<file path="src/rtl/cache_fill_arbiter.sv">
// Arbitrates the single multi-cycle memory between I-cache fills, D-cache fills
// and write-through stores; read misses become an 8-word pipelined burst.
module cache_fill_arbiter #(
  parameter int AWIDTH  = 16,
  parameter int DWIDTH  = 16,
  parameter int MEM_LAT = 4
) (
  input  logic              clk,
  input  logic              rst,
  input  logic              i_req,
  input  logic [AWIDTH-1:0] i_addr,
  input  logic              d_req,
  input  logic [AWIDTH-1:0] d_addr,
  input  logic              d_wr_req,
  input  logic [AWIDTH-1:0] d_wr_addr,
  input  logic [DWIDTH-1:0] d_wr_data,
  input  logic [DWIDTH-1:0] mem_data_out,
  input  logic              mem_data_valid,
  output logic              mem_enable,
  output logic              mem_wr,
  output logic [AWIDTH-1:0] mem_addr,
  output logic [DWIDTH-1:0] mem_data_in,
  output logic [DWIDTH-1:0] fill_data,
  output logic [2:0]        fill_word,
  output logic              fill_we_i,
  output logic              fill_we_d,
  output logic              i_done,
  output logic              d_done,
  output logic              d_wr_done,
  output logic              busy
);

  typedef enum logic [1:0] {S_IDLE, S_WRITE, S_FILL, S_DONE} state_t;

  localparam logic [AWIDTH-1:0] BLK_MASK = {{(AWIDTH-4){1'b1}}, 4'b0000};
  localparam logic [2:0]        LAT      = 3'(MEM_LAT);

  state_t              r_state, w_next;
  logic [AWIDTH-1:0]   r_base, r_wr_addr;
  logic [DWIDTH-1:0]   r_wr_data;
  logic                r_is_wr, r_grant_d, r_last_fill, r_issuing;
  logic [2:0]          r_issue_cnt, r_ret_cnt, r_lat_cnt;
  logic                w_fill_req, w_pick_d, w_ret_open, w_ret_fire, w_ret_last;

  assign w_fill_req = i_req | d_req;
  // r_last_fill: 0 = I was served last, so D wins a tie.
  assign w_pick_d   = d_req & (~i_req | ~r_last_fill);
  // Nothing this burst issued can return before MEM_LAT cycles into FILL, so
  // earlier valids are stale leftovers from an aborted burst.
  assign w_ret_open = (r_lat_cnt == LAT);
  assign w_ret_fire = (r_state == S_FILL) & w_ret_open & mem_data_valid;
  assign w_ret_last = w_ret_fire & (r_ret_cnt == 3'd7);

  always_ff @(posedge clk) begin
    if (!rst) r_state <= S_IDLE;
    else      r_state <= w_next;
  end

  always_comb begin
    w_next = r_state;
    case (r_state)
      S_IDLE:  if (d_wr_req)        w_next = S_WRITE;
               else if (w_fill_req) w_next = S_FILL;
      S_WRITE: w_next = S_DONE;
      S_FILL:  if (w_ret_last)      w_next = S_DONE;
      S_DONE:  w_next = S_IDLE;
      default: w_next = S_IDLE;
    endcase
  end

  always_ff @(posedge clk) begin
    if (!rst) begin
      r_base      <= '0;
      r_wr_addr   <= '0;
      r_wr_data   <= '0;
      r_is_wr     <= 1'b0;
      r_grant_d   <= 1'b0;
      r_last_fill <= 1'b0;
      r_issuing   <= 1'b0;
      r_issue_cnt <= '0;
      r_ret_cnt   <= '0;
      r_lat_cnt   <= '0;
    end else begin
      case (r_state)
        S_IDLE: begin
          if (d_wr_req) begin
            r_is_wr   <= 1'b1;
            r_wr_addr <= d_wr_addr;
            r_wr_data <= d_wr_data;
          end else if (w_fill_req) begin
            r_is_wr     <= 1'b0;
            r_grant_d   <= w_pick_d;
            r_base      <= (w_pick_d ? d_addr : i_addr) & BLK_MASK;
            r_issuing   <= 1'b1;
            r_issue_cnt <= '0;
            r_ret_cnt   <= '0;
            r_lat_cnt   <= '0;
          end
        end
        S_FILL: begin
          if (r_issuing) begin
            r_issue_cnt <= r_issue_cnt + 3'd1;
            if (r_issue_cnt == 3'd7) r_issuing <= 1'b0;
          end
          if (!w_ret_open) r_lat_cnt <= r_lat_cnt + 3'd1;
          if (w_ret_fire)  r_ret_cnt <= r_ret_cnt + 3'd1;
        end
        S_DONE: if (!r_is_wr) r_last_fill <= r_grant_d;
        default: ;
      endcase
    end
  end

  always_comb begin
    mem_enable  = 1'b0;
    mem_wr      = 1'b0;
    mem_addr    = '0;
    mem_data_in = '0;
    fill_word   = '0;
    fill_we_i   = 1'b0;
    fill_we_d   = 1'b0;
    i_done      = 1'b0;
    d_done      = 1'b0;
    d_wr_done   = 1'b0;
    case (r_state)
      S_WRITE: begin
        mem_enable  = 1'b1;
        mem_wr      = 1'b1;
        mem_addr    = r_wr_addr;
        mem_data_in = r_wr_data;
      end
      S_FILL: begin
        mem_enable = r_issuing;
        if (r_issuing) mem_addr = r_base | {{(AWIDTH-4){1'b0}}, r_issue_cnt, 1'b0};
        if (w_ret_fire) begin
          fill_word = r_ret_cnt;
          fill_we_i = ~r_grant_d;
          fill_we_d = r_grant_d;
        end
      end
      S_DONE: begin
        d_wr_done = r_is_wr;
        i_done    = ~r_is_wr & ~r_grant_d;
        d_done    = ~r_is_wr & r_grant_d;
      end
      default: ;
    endcase
  end

  assign fill_data = mem_data_out;
  assign busy      = (r_state != S_IDLE);

endmodule
</file>
<file path="config.mk">
export PLATFORM = asap7
export DESIGN_NAME = cache_fill_arbiter
export DESIGN_NICKNAME = d
export VERILOG_FILES = /design/src/rtl/cache_fill_arbiter.sv
export SDC_FILE = /design/constraint.sdc
export NUM_CORES = 1
export LEC_CHECK = 0
export ABC_CLOCK_PERIOD_IN_PS = 235
export BUFFER_PORTS_ARGS = -buffer_cell BUFx2_ASAP7_75t_R
export CAP_MARGIN = 20
export CORE_MARGIN = 1.2
export CORE_UTILIZATION = 35
export CORNER = BC
export DETAILED_ROUTE_END_ITERATION = 6
export REMOVE_ABC_BUFFERS = 1
export SLEW_MARGIN = 20
export SYNTH_ARGS = -nofsm -noshare
export SYNTH_HDL_FRONTEND = slang
export SYNTH_SLANG_ARGS = --single-unit
</file>
<file path="constraint.sdc">
# times in ps, capacitances in fF
create_clock -name clk -period 235 [get_ports clk]
set_input_delay 47 -clock clk [delete_from_list [all_inputs] [get_ports clk]]
set_output_delay 47 -clock clk [all_outputs]
set_load 0.5 [all_outputs]
</file>
<file path="asap7_excerpts/config.mk">
# Excerpt of asap7/config.mk
# The design's config.mk overrides what is set with ?=.
export DONT_USE_CELLS          = *x1p*_ASAP7* *xp*_ASAP7*
export DONT_USE_CELLS          += SDF* ICG*
export IO_PLACER_H             ?= M4
export IO_PLACER_V             ?= M5
export MIN_ROUTING_LAYER       ?= M2
export MIN_CLK_ROUTING_LAYER   ?= M4
export MAX_ROUTING_LAYER       ?= M7
</file>
<file path="asap7_excerpts/tech.lef">
# Excerpt of asap7/lef/asap7_tech_1x_201209.lef
LAYER M2
  TYPE ROUTING ;
  DIRECTION HORIZONTAL ;
  WIDTH 0.018 ;
  PITCH 0.045 0.036 ;
END M2
LAYER M3
  TYPE ROUTING ;
  DIRECTION VERTICAL ;
  PITCH 0.036 ;
  WIDTH 0.018 ;
END M3
LAYER M4
  TYPE ROUTING ;
  DIRECTION HORIZONTAL ;
  PITCH 0.048 ;
  WIDTH 0.024 ;
END M4
LAYER M5
  TYPE ROUTING ;
  DIRECTION VERTICAL ;
  PITCH 0.048 ;
  WIDTH 0.024 ;
END M5
LAYER M6
  TYPE ROUTING ;
  DIRECTION HORIZONTAL ;
  PITCH 0.064 ;
  WIDTH 0.032 ;
END M6
LAYER M7
  TYPE ROUTING ;
  DIRECTION VERTICAL ;
  PITCH 0.064 ;
  WIDTH 0.032 ;
  TYPE ROUTING ;
  DIRECTION VERTICAL ;
END M7
# Excerpt of asap7/lef/asap7sc7p5t_28_R_1x_220121a.lef
SITE asap7sc7p5t
  CLASS CORE ;
  SIZE 0.054 BY 0.270 ;
END asap7sc7p5t
</file>
<file path="asap7_excerpts/setRC.tcl">
# Excerpt of asap7/setRC.tcl
# kohm/um and fF/um, for estimates until the routed wires are extracted.
set_layer_rc -layer M2 -resistance 4.62311E-02 -capacitance 1.84542E-01
set_layer_rc -layer M3 -resistance 3.63251E-02 -capacitance 1.53955E-01
set_layer_rc -layer M4 -resistance 2.03083E-02 -capacitance 1.89434E-01
set_layer_rc -layer M5 -resistance 1.93005E-02 -capacitance 1.71593E-01
set_layer_rc -layer M6 -resistance 1.18619E-02 -capacitance 1.76146E-01
set_layer_rc -layer M7 -resistance 1.25311E-02 -capacitance 1.47030E-01
set_wire_rc -signal -resistance 3.23151E-02 -capacitance 1.73323E-01
set_wire_rc -clock -resistance 5.13971E-02 -capacitance 1.44549E-01
</file>
<file path="asap7_excerpts/cells.lib">
/* Excerpt of the cell library that the flow read, with its values unchanged. It holds, for a
   selection of cell families, the type with the most total area after synthesis. Some cells of the
   worst setup path after layout are included. Some of that path's arcs have their delay table, with
   only the index points near the path's slews and loads. Where several tables fit an arc's edges,
   the slowest sets its delay; tables that set no delay on this path are left out. The other tables
   are samples, cut to their first index points. Units and nominal conditions, the same in each
   file, are given once. Other cells, attributes and tables are omitted. */
/* asap7/lib/NLDM/asap7sc7p5t_INVBUF_RVT_FF_nldm_220122.lib.gz */
library (asap7sc7p5t_INVBUF_RVT_FF_nldm_211120) {
  delay_model : table_lookup;
  capacitive_load_unit (1,ff);
  leakage_power_unit : "1pW";
  time_unit : "1ps";
  voltage_unit : "1V";
  nom_temperature : 0;
  nom_voltage : 0.77;
  operating_conditions (PVT_0P77V_0C) {
    process : 1;
    temperature : 0;
    voltage : 0.77;
  }
  lu_table_template (delay_template_7x7_x1) {
    variable_1 : input_net_transition;
    variable_2 : total_output_net_capacitance;
  }
  cell (BUFx2_ASAP7_75t_R) {
    area : 0.0729;
    leakage_power () {
      value : 86.9786;
    }
    pin (Y) {
      direction : output;
      function : "A";
      max_capacitance : 92.16;
      timing () {
        related_pin : "A";
        timing_sense : positive_unate;
        timing_type : combinational;
        cell_rise (delay_template_7x7_x1) {
          index_1 ("10, 20, 40");
          index_2 ("1.44, 2.88, 5.76");
          values ( \
            "14.375, 16.6819, 20.7855", \
            "17.1077, 19.4002, 23.4934", \
            "20.8177, 23.184, 27.2907" \
          );
        }
      }
    }
    pin (A) {
      direction : input;
      capacitance : 0.577042;
      rise_capacitance : 0.577042;
      fall_capacitance : 0.576706;
    }
  }
  cell (BUFx5_ASAP7_75t_R) {
    area : 0.11664;
    pin (Y) {
      direction : output;
      function : "A";
      max_capacitance : 184.32;
      timing () {
        related_pin : "A";
        timing_sense : positive_unate;
        timing_type : combinational;
        cell_fall (delay_template_7x7_x1) {
          index_1 ("10, 20");
          index_2 ("11.52, 23.04");
          values ( \
            "23.2561, 29.244", \
            "26.6513, 32.6271" \
          );
        }
      }
    }
    pin (A) {
      direction : input;
      capacitance : 0.6936;
      rise_capacitance : 0.693346;
      fall_capacitance : 0.6936;
    }
  }
  cell (INVx2_ASAP7_75t_R) {
    area : 0.05832;
    pin (Y) {
      direction : output;
      function : "!A";
      max_capacitance : 92.16;
      timing () {
        related_pin : "A";
        timing_sense : negative_unate;
        timing_type : combinational;
        cell_fall (delay_template_7x7_x1) {
          index_1 ("10, 20, 40, 80");
          index_2 ("1.44, 2.88, 5.76, 11.52");
          values ( \
            "5.5889, 7.70026, 11.1566, 17.8942", \
            "7.02784, 9.84565, 14.151, 21.0103", \
            "8.81972, 12.6278, 18.3764, 26.9845", \
            "10.8972, 15.9492, 23.5895, 35.3561" \
          );
        }
      }
    }
    pin (A) {
      direction : input;
      capacitance : 1.32045;
      rise_capacitance : 1.31949;
      fall_capacitance : 1.32045;
    }
  }
}
/* asap7/lib/NLDM/asap7sc7p5t_OA_RVT_FF_nldm_211120.lib.gz */
library (asap7sc7p5t_OA_RVT_FF_nldm_211120) {
  lu_table_template (delay_template_7x7_x1) {
    variable_1 : input_net_transition;
    variable_2 : total_output_net_capacitance;
  }
  power_lut_template (power_template_7x7_x1) {
    variable_1 : input_transition_time;
    variable_2 : total_output_net_capacitance;
  }
  cell (OA211x2_ASAP7_75t_R) {
    area : 0.11664;
    leakage_power () {
      value : 109.87;
    }
    pin (Y) {
      direction : output;
      function : "(A1 * B * C) + (A2 * B * C)";
      max_capacitance : 92.16;
      internal_power () {
        related_pin : "C";
        when : "(!A1 * A2 * B)";
        rise_power (power_template_7x7_x1) {
          index_1 ("5, 10, 20");
          index_2 ("1.44, 2.88, 5.76");
          values ( \
            "0.241871, 0.248194, 0.257926", \
            "0.239628, 0.245737, 0.255553", \
            "0.236844, 0.242005, 0.245015" \
          );
        }
      }
    }
    pin (A1) {
      direction : input;
      capacitance : 0.541166;
      rise_capacitance : 0.536639;
      fall_capacitance : 0.541166;
    }
    pin (A2) {
      direction : input;
      capacitance : 0.570419;
      rise_capacitance : 0.570067;
      fall_capacitance : 0.570419;
    }
    pin (B) {
      direction : input;
      capacitance : 0.437017;
      rise_capacitance : 0.437017;
      fall_capacitance : 0.430291;
    }
    pin (C) {
      direction : input;
      capacitance : 0.447261;
      rise_capacitance : 0.447261;
      fall_capacitance : 0.439142;
    }
  }
  cell (OAI22x1_ASAP7_75t_R) {
    area : 0.1458;
    pin (Y) {
      direction : output;
      function : "(!A1 * !A2) + (!B1 * !B2)";
      max_capacitance : 46.08;
      timing () {
        related_pin : "B1";
        timing_sense : negative_unate;
        timing_type : combinational;
        when : "(A1 * A2 * !B2)";
        cell_rise (delay_template_7x7_x1) {
          index_1 ("10, 20, 40, 80");
          index_2 ("0.72, 1.44");
          values ( \
            "10.254, 12.1332", \
            "12.2839, 14.3653", \
            "15.2941, 17.7938", \
            "19.7736, 22.8673" \
          );
        }
      }
    }
    pin (A1) {
      direction : input;
      capacitance : 1.19764;
      rise_capacitance : 1.18129;
      fall_capacitance : 1.19764;
    }
    pin (A2) {
      direction : input;
      capacitance : 1.33519;
      rise_capacitance : 1.33519;
      fall_capacitance : 1.33423;
    }
    pin (B1) {
      direction : input;
      capacitance : 1.10439;
      rise_capacitance : 1.10301;
      fall_capacitance : 1.10439;
    }
    pin (B2) {
      direction : input;
      capacitance : 1.24926;
      rise_capacitance : 1.24926;
      fall_capacitance : 1.23281;
    }
  }
}
/* asap7/lib/NLDM/asap7sc7p5t_SIMPLE_RVT_FF_nldm_211120.lib.gz */
library (asap7sc7p5t_SIMPLE_RVT_FF_nldm_250407) {
  lu_table_template (delay_template_7x7) {
    variable_1 : input_net_transition;
    variable_2 : total_output_net_capacitance;
  }
  cell (NAND2x1_ASAP7_75t_R) {
    area : 0.08748;
    cell_leakage_power : 73.0228;
    leakage_power () {
      value : 73.0228;
    }
    pin (Y) {
      direction : output;
      function : "(!A) + (!B)";
      max_capacitance : 46.08;
    }
    pin (A) {
      direction : input;
      capacitance : 1.07898;
      rise_capacitance : 1.07898;
      fall_capacitance : 1.04531;
    }
    pin (B) {
      direction : input;
      capacitance : 1.08055;
      rise_capacitance : 1.07894;
      fall_capacitance : 1.08055;
    }
  }
  cell (NOR2x1_ASAP7_75t_R) {
    area : 0.08748;
    cell_leakage_power : 45.8729;
    leakage_power () {
      value : 45.8729;
    }
    pin (Y) {
      direction : output;
      function : "(!A * !B)";
      max_capacitance : 46.08;
    }
    pin (A) {
      direction : input;
      capacitance : 1.08944;
      rise_capacitance : 1.05275;
      fall_capacitance : 1.08944;
    }
    pin (B) {
      direction : input;
      capacitance : 1.10419;
      rise_capacitance : 1.10419;
      fall_capacitance : 1.10223;
    }
  }
  cell (OR3x1_ASAP7_75t_R) {
    area : 0.08748;
    pin (Y) {
      direction : output;
      function : "(A) + (B) + (C)";
      max_capacitance : 46.08;
      timing () {
        related_pin : "C";
        timing_sense : positive_unate;
        timing_type : combinational;
        cell_fall (delay_template_7x7) {
          index_1 ("10, 20");
          index_2 ("1.44, 2.88");
          values ( \
            "23.1986, 27.4568", \
            "24.8895, 29.1497" \
          );
        }
      }
    }
    pin (A) {
      direction : input;
      capacitance : 0.653695;
      rise_capacitance : 0.653695;
      fall_capacitance : 0.652467;
    }
    pin (B) {
      direction : input;
      capacitance : 0.613187;
      rise_capacitance : 0.60146;
      fall_capacitance : 0.613187;
    }
    pin (C) {
      direction : input;
      capacitance : 0.646268;
      rise_capacitance : 0.633163;
      fall_capacitance : 0.646268;
    }
  }
}
/* asap7/lib/NLDM/asap7sc7p5t_SEQ_RVT_FF_nldm_220123.lib */
library (asap7sc7p5t_SEQ_RVT_FF_nldm_220123) {
  lu_table_template (delay_template_7x7) {
    variable_1 : input_net_transition;
    variable_2 : total_output_net_capacitance;
  }
  power_lut_template (passive_power_template_7x1) {
    variable_1 : input_transition_time;
  }
  cell (DFFHQNx1_ASAP7_75t_R) {
    area : 0.2916;
    leakage_power () {
      value : 150.698;
    }
    pin (QN) {
      direction : output;
      function : "IQN";
      max_capacitance : 46.08;
    }
    pin (CLK) {
      direction : input;
      capacitance : 0.52201;
      rise_capacitance : 0.517449;
      fall_capacitance : 0.52201;
      internal_power () {
        when : "(!D * !QN)";
        fall_power (passive_power_template_7x1) {
          index_1 ("5, 10");
          values ( \
            "0.729938, 0.724046" \
          );
        }
      }
    }
    pin (D) {
      direction : input;
      capacitance : 0.62135;
      rise_capacitance : 0.62135;
      fall_capacitance : 0.619256;
    }
    ff (IQN,IQNN) {
      clocked_on : "CLK";
      next_state : "!D";
    }
  }
  cell (DFFHQNx2_ASAP7_75t_R) {
    area : 0.30618;
    pin (QN) {
      direction : output;
      function : "IQN";
      max_capacitance : 92.16;
      timing () {
        related_pin : "CLK";
        timing_sense : non_unate;
        timing_type : rising_edge;
        cell_rise (delay_template_7x7) {
          index_1 ("10, 20");
          index_2 ("1.44, 2.88, 5.76");
          values ( \
            "40.9389, 44.7913, 50.9558", \
            "43.5267, 47.3786, 53.5183" \
          );
        }
      }
    }
    pin (CLK) {
      direction : input;
      capacitance : 0.521959;
      rise_capacitance : 0.517415;
      fall_capacitance : 0.521959;
    }
    pin (D) {
      direction : input;
      capacitance : 0.621553;
      rise_capacitance : 0.621553;
      fall_capacitance : 0.619432;
    }
    ff (IQN,IQNN) {
      clocked_on : "CLK";
      next_state : "!D";
    }
  }
}
</file>
Word level (Yosys, flattened, before mapping)
Index checks and enable logic that the tools add are counted.
{ "classes": {"n_addsub": 3, "n_eq_ne": 13, "n_mux": 34, "bitwise": 14, "n_reduce_logical": 13} }
{ "ops": {"columns": ["cell", "count"], "rows": [
  ["two-way mux 16 bit", 3],
  ["case mux 16 bit (2 select lines)", 1],
  ["two-way mux 3 bit", 7],
  ["case mux 3 bit (2 select lines)", 3],
  ["OR 16 x 4 -> 16 bit", 1],
  ["two-way mux 1 bit", 14],
  ["!= test 2 bit (second input constant)", 6],
  ["AND reduction 4 bit", 3],
  ["adder 3 x 1 -> 3 bit (second input constant)", 3],
  ["equality test 3 bit (second input constant)", 3],
  ["case mux 2 bit (4 select lines)", 1],
  ["AND reduction 2 bit", 4],
  ["AND 1 bit", 6],
  ["two-way mux 2 bit", 3],
  ["AND reduction 3 bit", 2],
  ["nonzero test 2 bit", 3],
  ["inverter 1 bit", 5],
  ["equality test 2 bit (second input constant)", 2],
  ["case mux 1 bit (2 select lines)", 2],
  ["!= test 3 bit (second input constant)", 1],
  ["equality test 2 x 1 -> 1 bit (second input constant)", 1],
  ["zero test 2 bit", 1],
  ["OR 1 bit", 2]
]} }
{ "word_totals": {"ff_bits": 59, "out_inout_bits": 59, "word_cells": 88} }

Longest topological paths before layout
{ "depth": {"ltp_word": 6, "mapped_depth": 7, "depth_no_buf": 4} }

Least setup slack after synthesis
OpenSTA, ideal clock, no wires.
{ "synth_timing": {"path_type": "register -> output", "startpoint": "reg r_state[0]", "endpoint": "out mem_addr[13]", "t_arrival_ps": 149.4, "path_slack_ps": 38.6, "path_stages_with_launch": 6, "cell_sequence": "DFFHQNx1 -> INVx2 -> OR3x1 -> BUFx3 -> BUFx2 -> OAI22x1"} }
{ "synth_between": {"elab_chain_len": 2, "elab_cells_between_ends": 3} }
{ "synth_rtl": {"columns": ["item", "line_no", "rtl"], "rows": [
  ["start, declared", "38", "state_t r_state, w_next;"],
  ["start signal, assigned", "56", "else r_state <= w_next;"],
  ["equality test 2 bit or equality test 2 x 1 -> 1 bit (tied branches)", "125", "case (r_state)"],
  ["case mux 16 bit (2 select lines) (*)", "125", null],
  ["end, declared", "21", "output logic [AWIDTH-1:0] mem_addr,"]
]} }
Every way passes the cells marked *; elsewhere a longest branch is shown, timed or not.

Final worst setup path
{ "layout_timing": {"startpoint": "reg r_state[0]", "endpoint": "out mem_addr[11]"} }
The elaborated chain is that of the path after synthesis.

Use of the excerpt's cells after synthesis
{ "synth_cells_by_type": {"columns": ["lib_cell", "count", "total_area_um2"], "rows": [
  ["DFFHQNx1", 59, 17.204],
  ["OA211x2", 61, 7.115],
  ["NAND2x1", 50, 4.374],
  ["BUFx2", 36, 2.624],
  ["OAI22x1", 15, 2.187],
  ["NOR2x1", 23, 2.012],
  ["OR3x1", 4, 0.350],
  ["INVx2", 1, 0.058],
  ["other types (21)", 90, 8.500],
  ["total", 339, 44.425]
]} }

Worst setup path after layout, arc by arc
Loads are pin plus wire capacitance. Wire resistance can move a delay away from a plain table lookup.
{ "layout_path_start": {"path_type": "register -> output", "launch_clock_arrival_ps": 45.6} }
{ "layout_path_arcs": {"columns": ["lib_cell", "arc", "edge_in_out", "wire_delay_in_ps", "in_slew_ps", "fanout", "load_fF", "cell_delay_ps", "t_out_ps"], "rows": [
  ["DFFHQNx2", "CLK to QN", "rise to rise", 0.0, 15.5, 3, 2.85, 46.1, 91.6],
  ["INVx2", "A to Y", "rise to fall", 0.2, 20.1, 4, 3.56, 10.8, 102.6],
  ["OR3x1", "C to Y", "fall to fall", 0.2, 13.9, 2, 1.51, 24.0, 126.8],
  ["BUFx5", "A to Y", "fall to fall", 0.1, 12.8, 10, 13.98, 24.3, 151.2],
  ["OAI22x1", "B1 to Y", "fall to rise", 2.7, 22.2, 1, 0.97, 13.3, 167.3],
  ["BUFx2", "A to Y", "rise to rise", 0.1, 18.6, 1, 0.70, 15.5, 183.0]
]} }
{ "layout_path_end": {"t_arrival_ps": 183.1, "required_time_ps": 188.0, "path_slack_ps": 4.9} }

==> out/results.tsv <==
stage	metric	value	unit
final_layout	fillers	636	
setup_path	reg2reg_depth	5	
setup_path	slowest_delay	46	ps
final_layout	fin_nets	507	
timing	setup_violations	0	
synthesis	ys_seq_area_share	38.7	%
placed_design	portBuffers	104	
drt	routedWlPerCell	2.09	um
drt	avgViaCountPerCell	6.74	
placed_design	hpwl	744	um
final_layout	drive_above_1_share	52.7	%
pwr	p_switching	275	uW
drt	ant_nets	0	
synthesis	syn_inst	339	
setup_path	cp_num_buf_inv	3	
final_layout	num_antenna_cells	0	
drt	via_count	3418	
setup_path	rr_startpoint	r_state[1]	
clocking	insertion_delay	46	ps
synthesis	yosysUniqueCellTypes	29	
synthesis	async_flop_share	0	%
setup_path	cp_cell_sequence	INVx2 -> OR3x1 -> BUFx5 -> OAI22x1 -> BUFx2	
setup_path	r2r_slack	25	ps
global_route	grt_max_degree	67	
floorplanning	fp.dieW	13.7	um
pwr	max-vdd-ir-drop	0.00679	V
clocking	numCtsBuffers	9	
floorplanning	io_pins	145	
drt	drt_iter0_drc	56	
floorplanning	die_y	13.7	um
timing	finalCritPeriodShare	97.9	%
run_status	status	finished clean	
pwr	p_leak	32.9	nW
timing	hold_violations	0	
pwr	power	1.01	mW
timing	slew_headroom	54.7	%
timing	rsz0062_at_grt	true	
setup_path	path_depth	5	
job	cap_violations	0	
clocking	cts_hold_buffers	0	
final_layout	syn_to_final_growth	21.4	%
pwr	p_comb_share	21.8	%
timing	final_max_slew_viol_count	0	
synthesis	ys_warn_count	1	
setup_path	crit_type	flop to primary output	
clocking	path_clk_slew	15	ps
timing	worst_pin_slew	145	ps
pwr	p_seq_share	46.1	%
min_path	worstHoldStart	d_wr_addr[12]	
pwr	p_sw_share	27.3	%
drt	drt_wl_total	1060	um
clocking	h-tree-depth	3	
min_path	hold_depth	2	
global_route	grt-ovfl-total	0	
clocking	clock_path_buffers	2	
synthesis	yosysTopAreaCellShare	38.7	%
placed_design	gp_congestion	0.540	
setup_path	path_max_fanout	10	
pwr	power.density	18600	nW/um2
timing	tns	0	ps
synthesis	synth_top_cell_by_area	DFFHQNx1	
synthesis	synth-main-ff-cell	DFFHQNx1	
setup_path	critPathSlowestCell	DFFHQNx2	
setup_path	cpLargestDelayFamily	buffers and inverters	
min_path	min_path_type	input port to flop	
floorplanning	start_util	35.9	%
clocking	cts.sinks	59	
global_route	grt_pass1_wl	1620	um
synthesis	ys_ff_latch	59	
setup_path	worst_setup_path_start_kind	flop	
synthesis	synth.area.top_cells	DFFHQNx1 39%, OA211x2 16%, NAND2x1 9.8%	
setup_path	required	188	ps
drt	first_pass_iters	3	
synthesis	syn_area	44.4	um2
floorplanning	num_rows	41	
pwr	p_clk_share	32.1	%
timing	skew	2.42	ps
timing	max_freq	4350	MHz
global_route	grt.total_usage	7.00	%
min_path	hold_end	r_wr_addr[12]	
floorplanning	dieArea	187	um2
synthesis	postSynthAreaPerCell	0.131	um2
timing	min_period	230	ps
global_route	grt_pass1_vias	3355	
setup_path	crit_path_end_kind	primary output	
pwr	p_int	731	uW
setup_path	reg2reg_to	r_wr_addr[2]	
floorplanning	core_area	124	um2
clocking	cts_tree	built	
setup_path	crit_arrival	183	ps
drt	drc	0	
clocking	cts_root_buffer	BUFx4	
power by group through the flow:
stage / registers (mW) / clock network, mW / logic (mW)
final: 0.464 / 0.323 / 0.219
after global routing: 0.466 / 0.341 / 0.232
after CTS: 0.464 / 0.327 / 0.217
after detailed placement: 0.478 / 0 / 0.211
after global placement: 0.478 / 0 / 0.210
after floorplan: 0.476 / 0 / 0.150
per-stage QoR:
step	util [%]	std cells	setup WS, ps	cell area [um2]	hold slack (ps)
6_report	43.6	507	4.95	53.9	20.5
4_1_cts	43.3	506	1.38	53.6	18.6
3_3_place_gp	41.7	489	32.2	51.5	45.8
2_1_floorplan	-	295	-28.8	40.7	43.8
3_5_place_dp	41.7	489	30.9	51.5	45.9
5_1_grt	43.6	507	-2.93	53.9	17.1
kinds of logic after synthesis:
group,after synthesis,synth area share [%]
buffers and inverters,60,10.0
xor gates and xnor gates,1,0.361
DFF,59,38.7
AOI/OAI and AO/OA,110,28.8
and+or+nand+nor,109,22.1
cell usage after synthesis, types with 2 or more instances:
cell type	instances
INVx1	15
AO32x1	2
NOR2x1	23
AO21x1	16
AND4x1	3
OR3x1	4
OA211x2	61
NAND2x1	50
OAI22x1	15
OA21x2	9
AND2x2	12
BUFx3	5
DFFHQNx1	59
BUFx12f	2
AND3x1	9
OAI21x1	4
BUFx2	36
OR2x2	3
worst max-delay path by stage:
stage / startpoint / end
6_report: r_state[0] / mem_addr[11]
5_1_grt: r_state[0] / mem_addr[5]
4_1_cts: r_state[0] / mem_addr[11]
3_5_place_dp: r_state[0] / mem_addr[11]
3_3_place_gp: d_req / r_base[5]
2_1_floorplan: r_state[0] / mem_addr[10]
worst register-to-register path, stage by stage, from the launching register on:
cell and delay (ps):
DFFHQNx2 49, BUFx3 21, NAND2x2 12, OR2x6 32, NAND2x1 64, OA211x2 23
registers in the layout, indices dropped and copies added, names as in the netlist:
signal,count
r_wr_data,16
r_issuing,1
r_wr_addr,16
r_is_wr,1
r_base,12
r_state,2
r_issue_cnt,3
r_ret_cnt,3
r_lat_cnt,3
r_last_fill,1
r_grant_d,1
what timing repair did:
item	in CTS	in global routing
cloned	0	1
resized for setup	2	8
setup endpoints to repair	39	25
setup buffers	2	0
pin swaps	0	1
cells in the final DEF (no fill, tap or decap), types with 2 or more instances in the layout:
cell type / count
BUFx2: 105
OA211x2: 61
DFFHQNx1: 57
NAND2x1: 50
NOR2x1: 23
AO21x1: 16
INVx1: 15
OAI22x1: 15
AND2x2: 12
AND3x1: 9
OA21x2: 9
BUFx4: 9
BUFx3: 6
OR3x1: 4
OAI21x1: 4
AND4x1: 3
OR2x2: 3
BUFx4f: 3
AO32x1: 2
BUFx12: 2
BUFx5: 2
BUFx6f: 2
DFFHQNx2: 2
metal layers:
metal / up-vias / wire, um / GRT usage (%)
M5: 12 / 83 / 3.90
M2: 1773 / 428 / 15.6
M3: 205 / 415 / 11.4
M7: - / 0 / 0
M4: 86 / 120 / 3.66
M1: 1342 / - / -
M6: 0 / 11 / 0.609
layout make-up:
class / instances / area (um2) / area share [%]
clock buffers: 15 / 1.81 / 3.35
inverters: 16 / 0.714 / 1.32
multi-input cells: 220 / 23.0 / 42.6
flip-flops and latches: 59 / 17.2 / 31.9
well taps: 82 / 2.39 / 4.43
repair buffers: 115 / 8.84 / 16.4
Power figures use the tool's default switching activity.
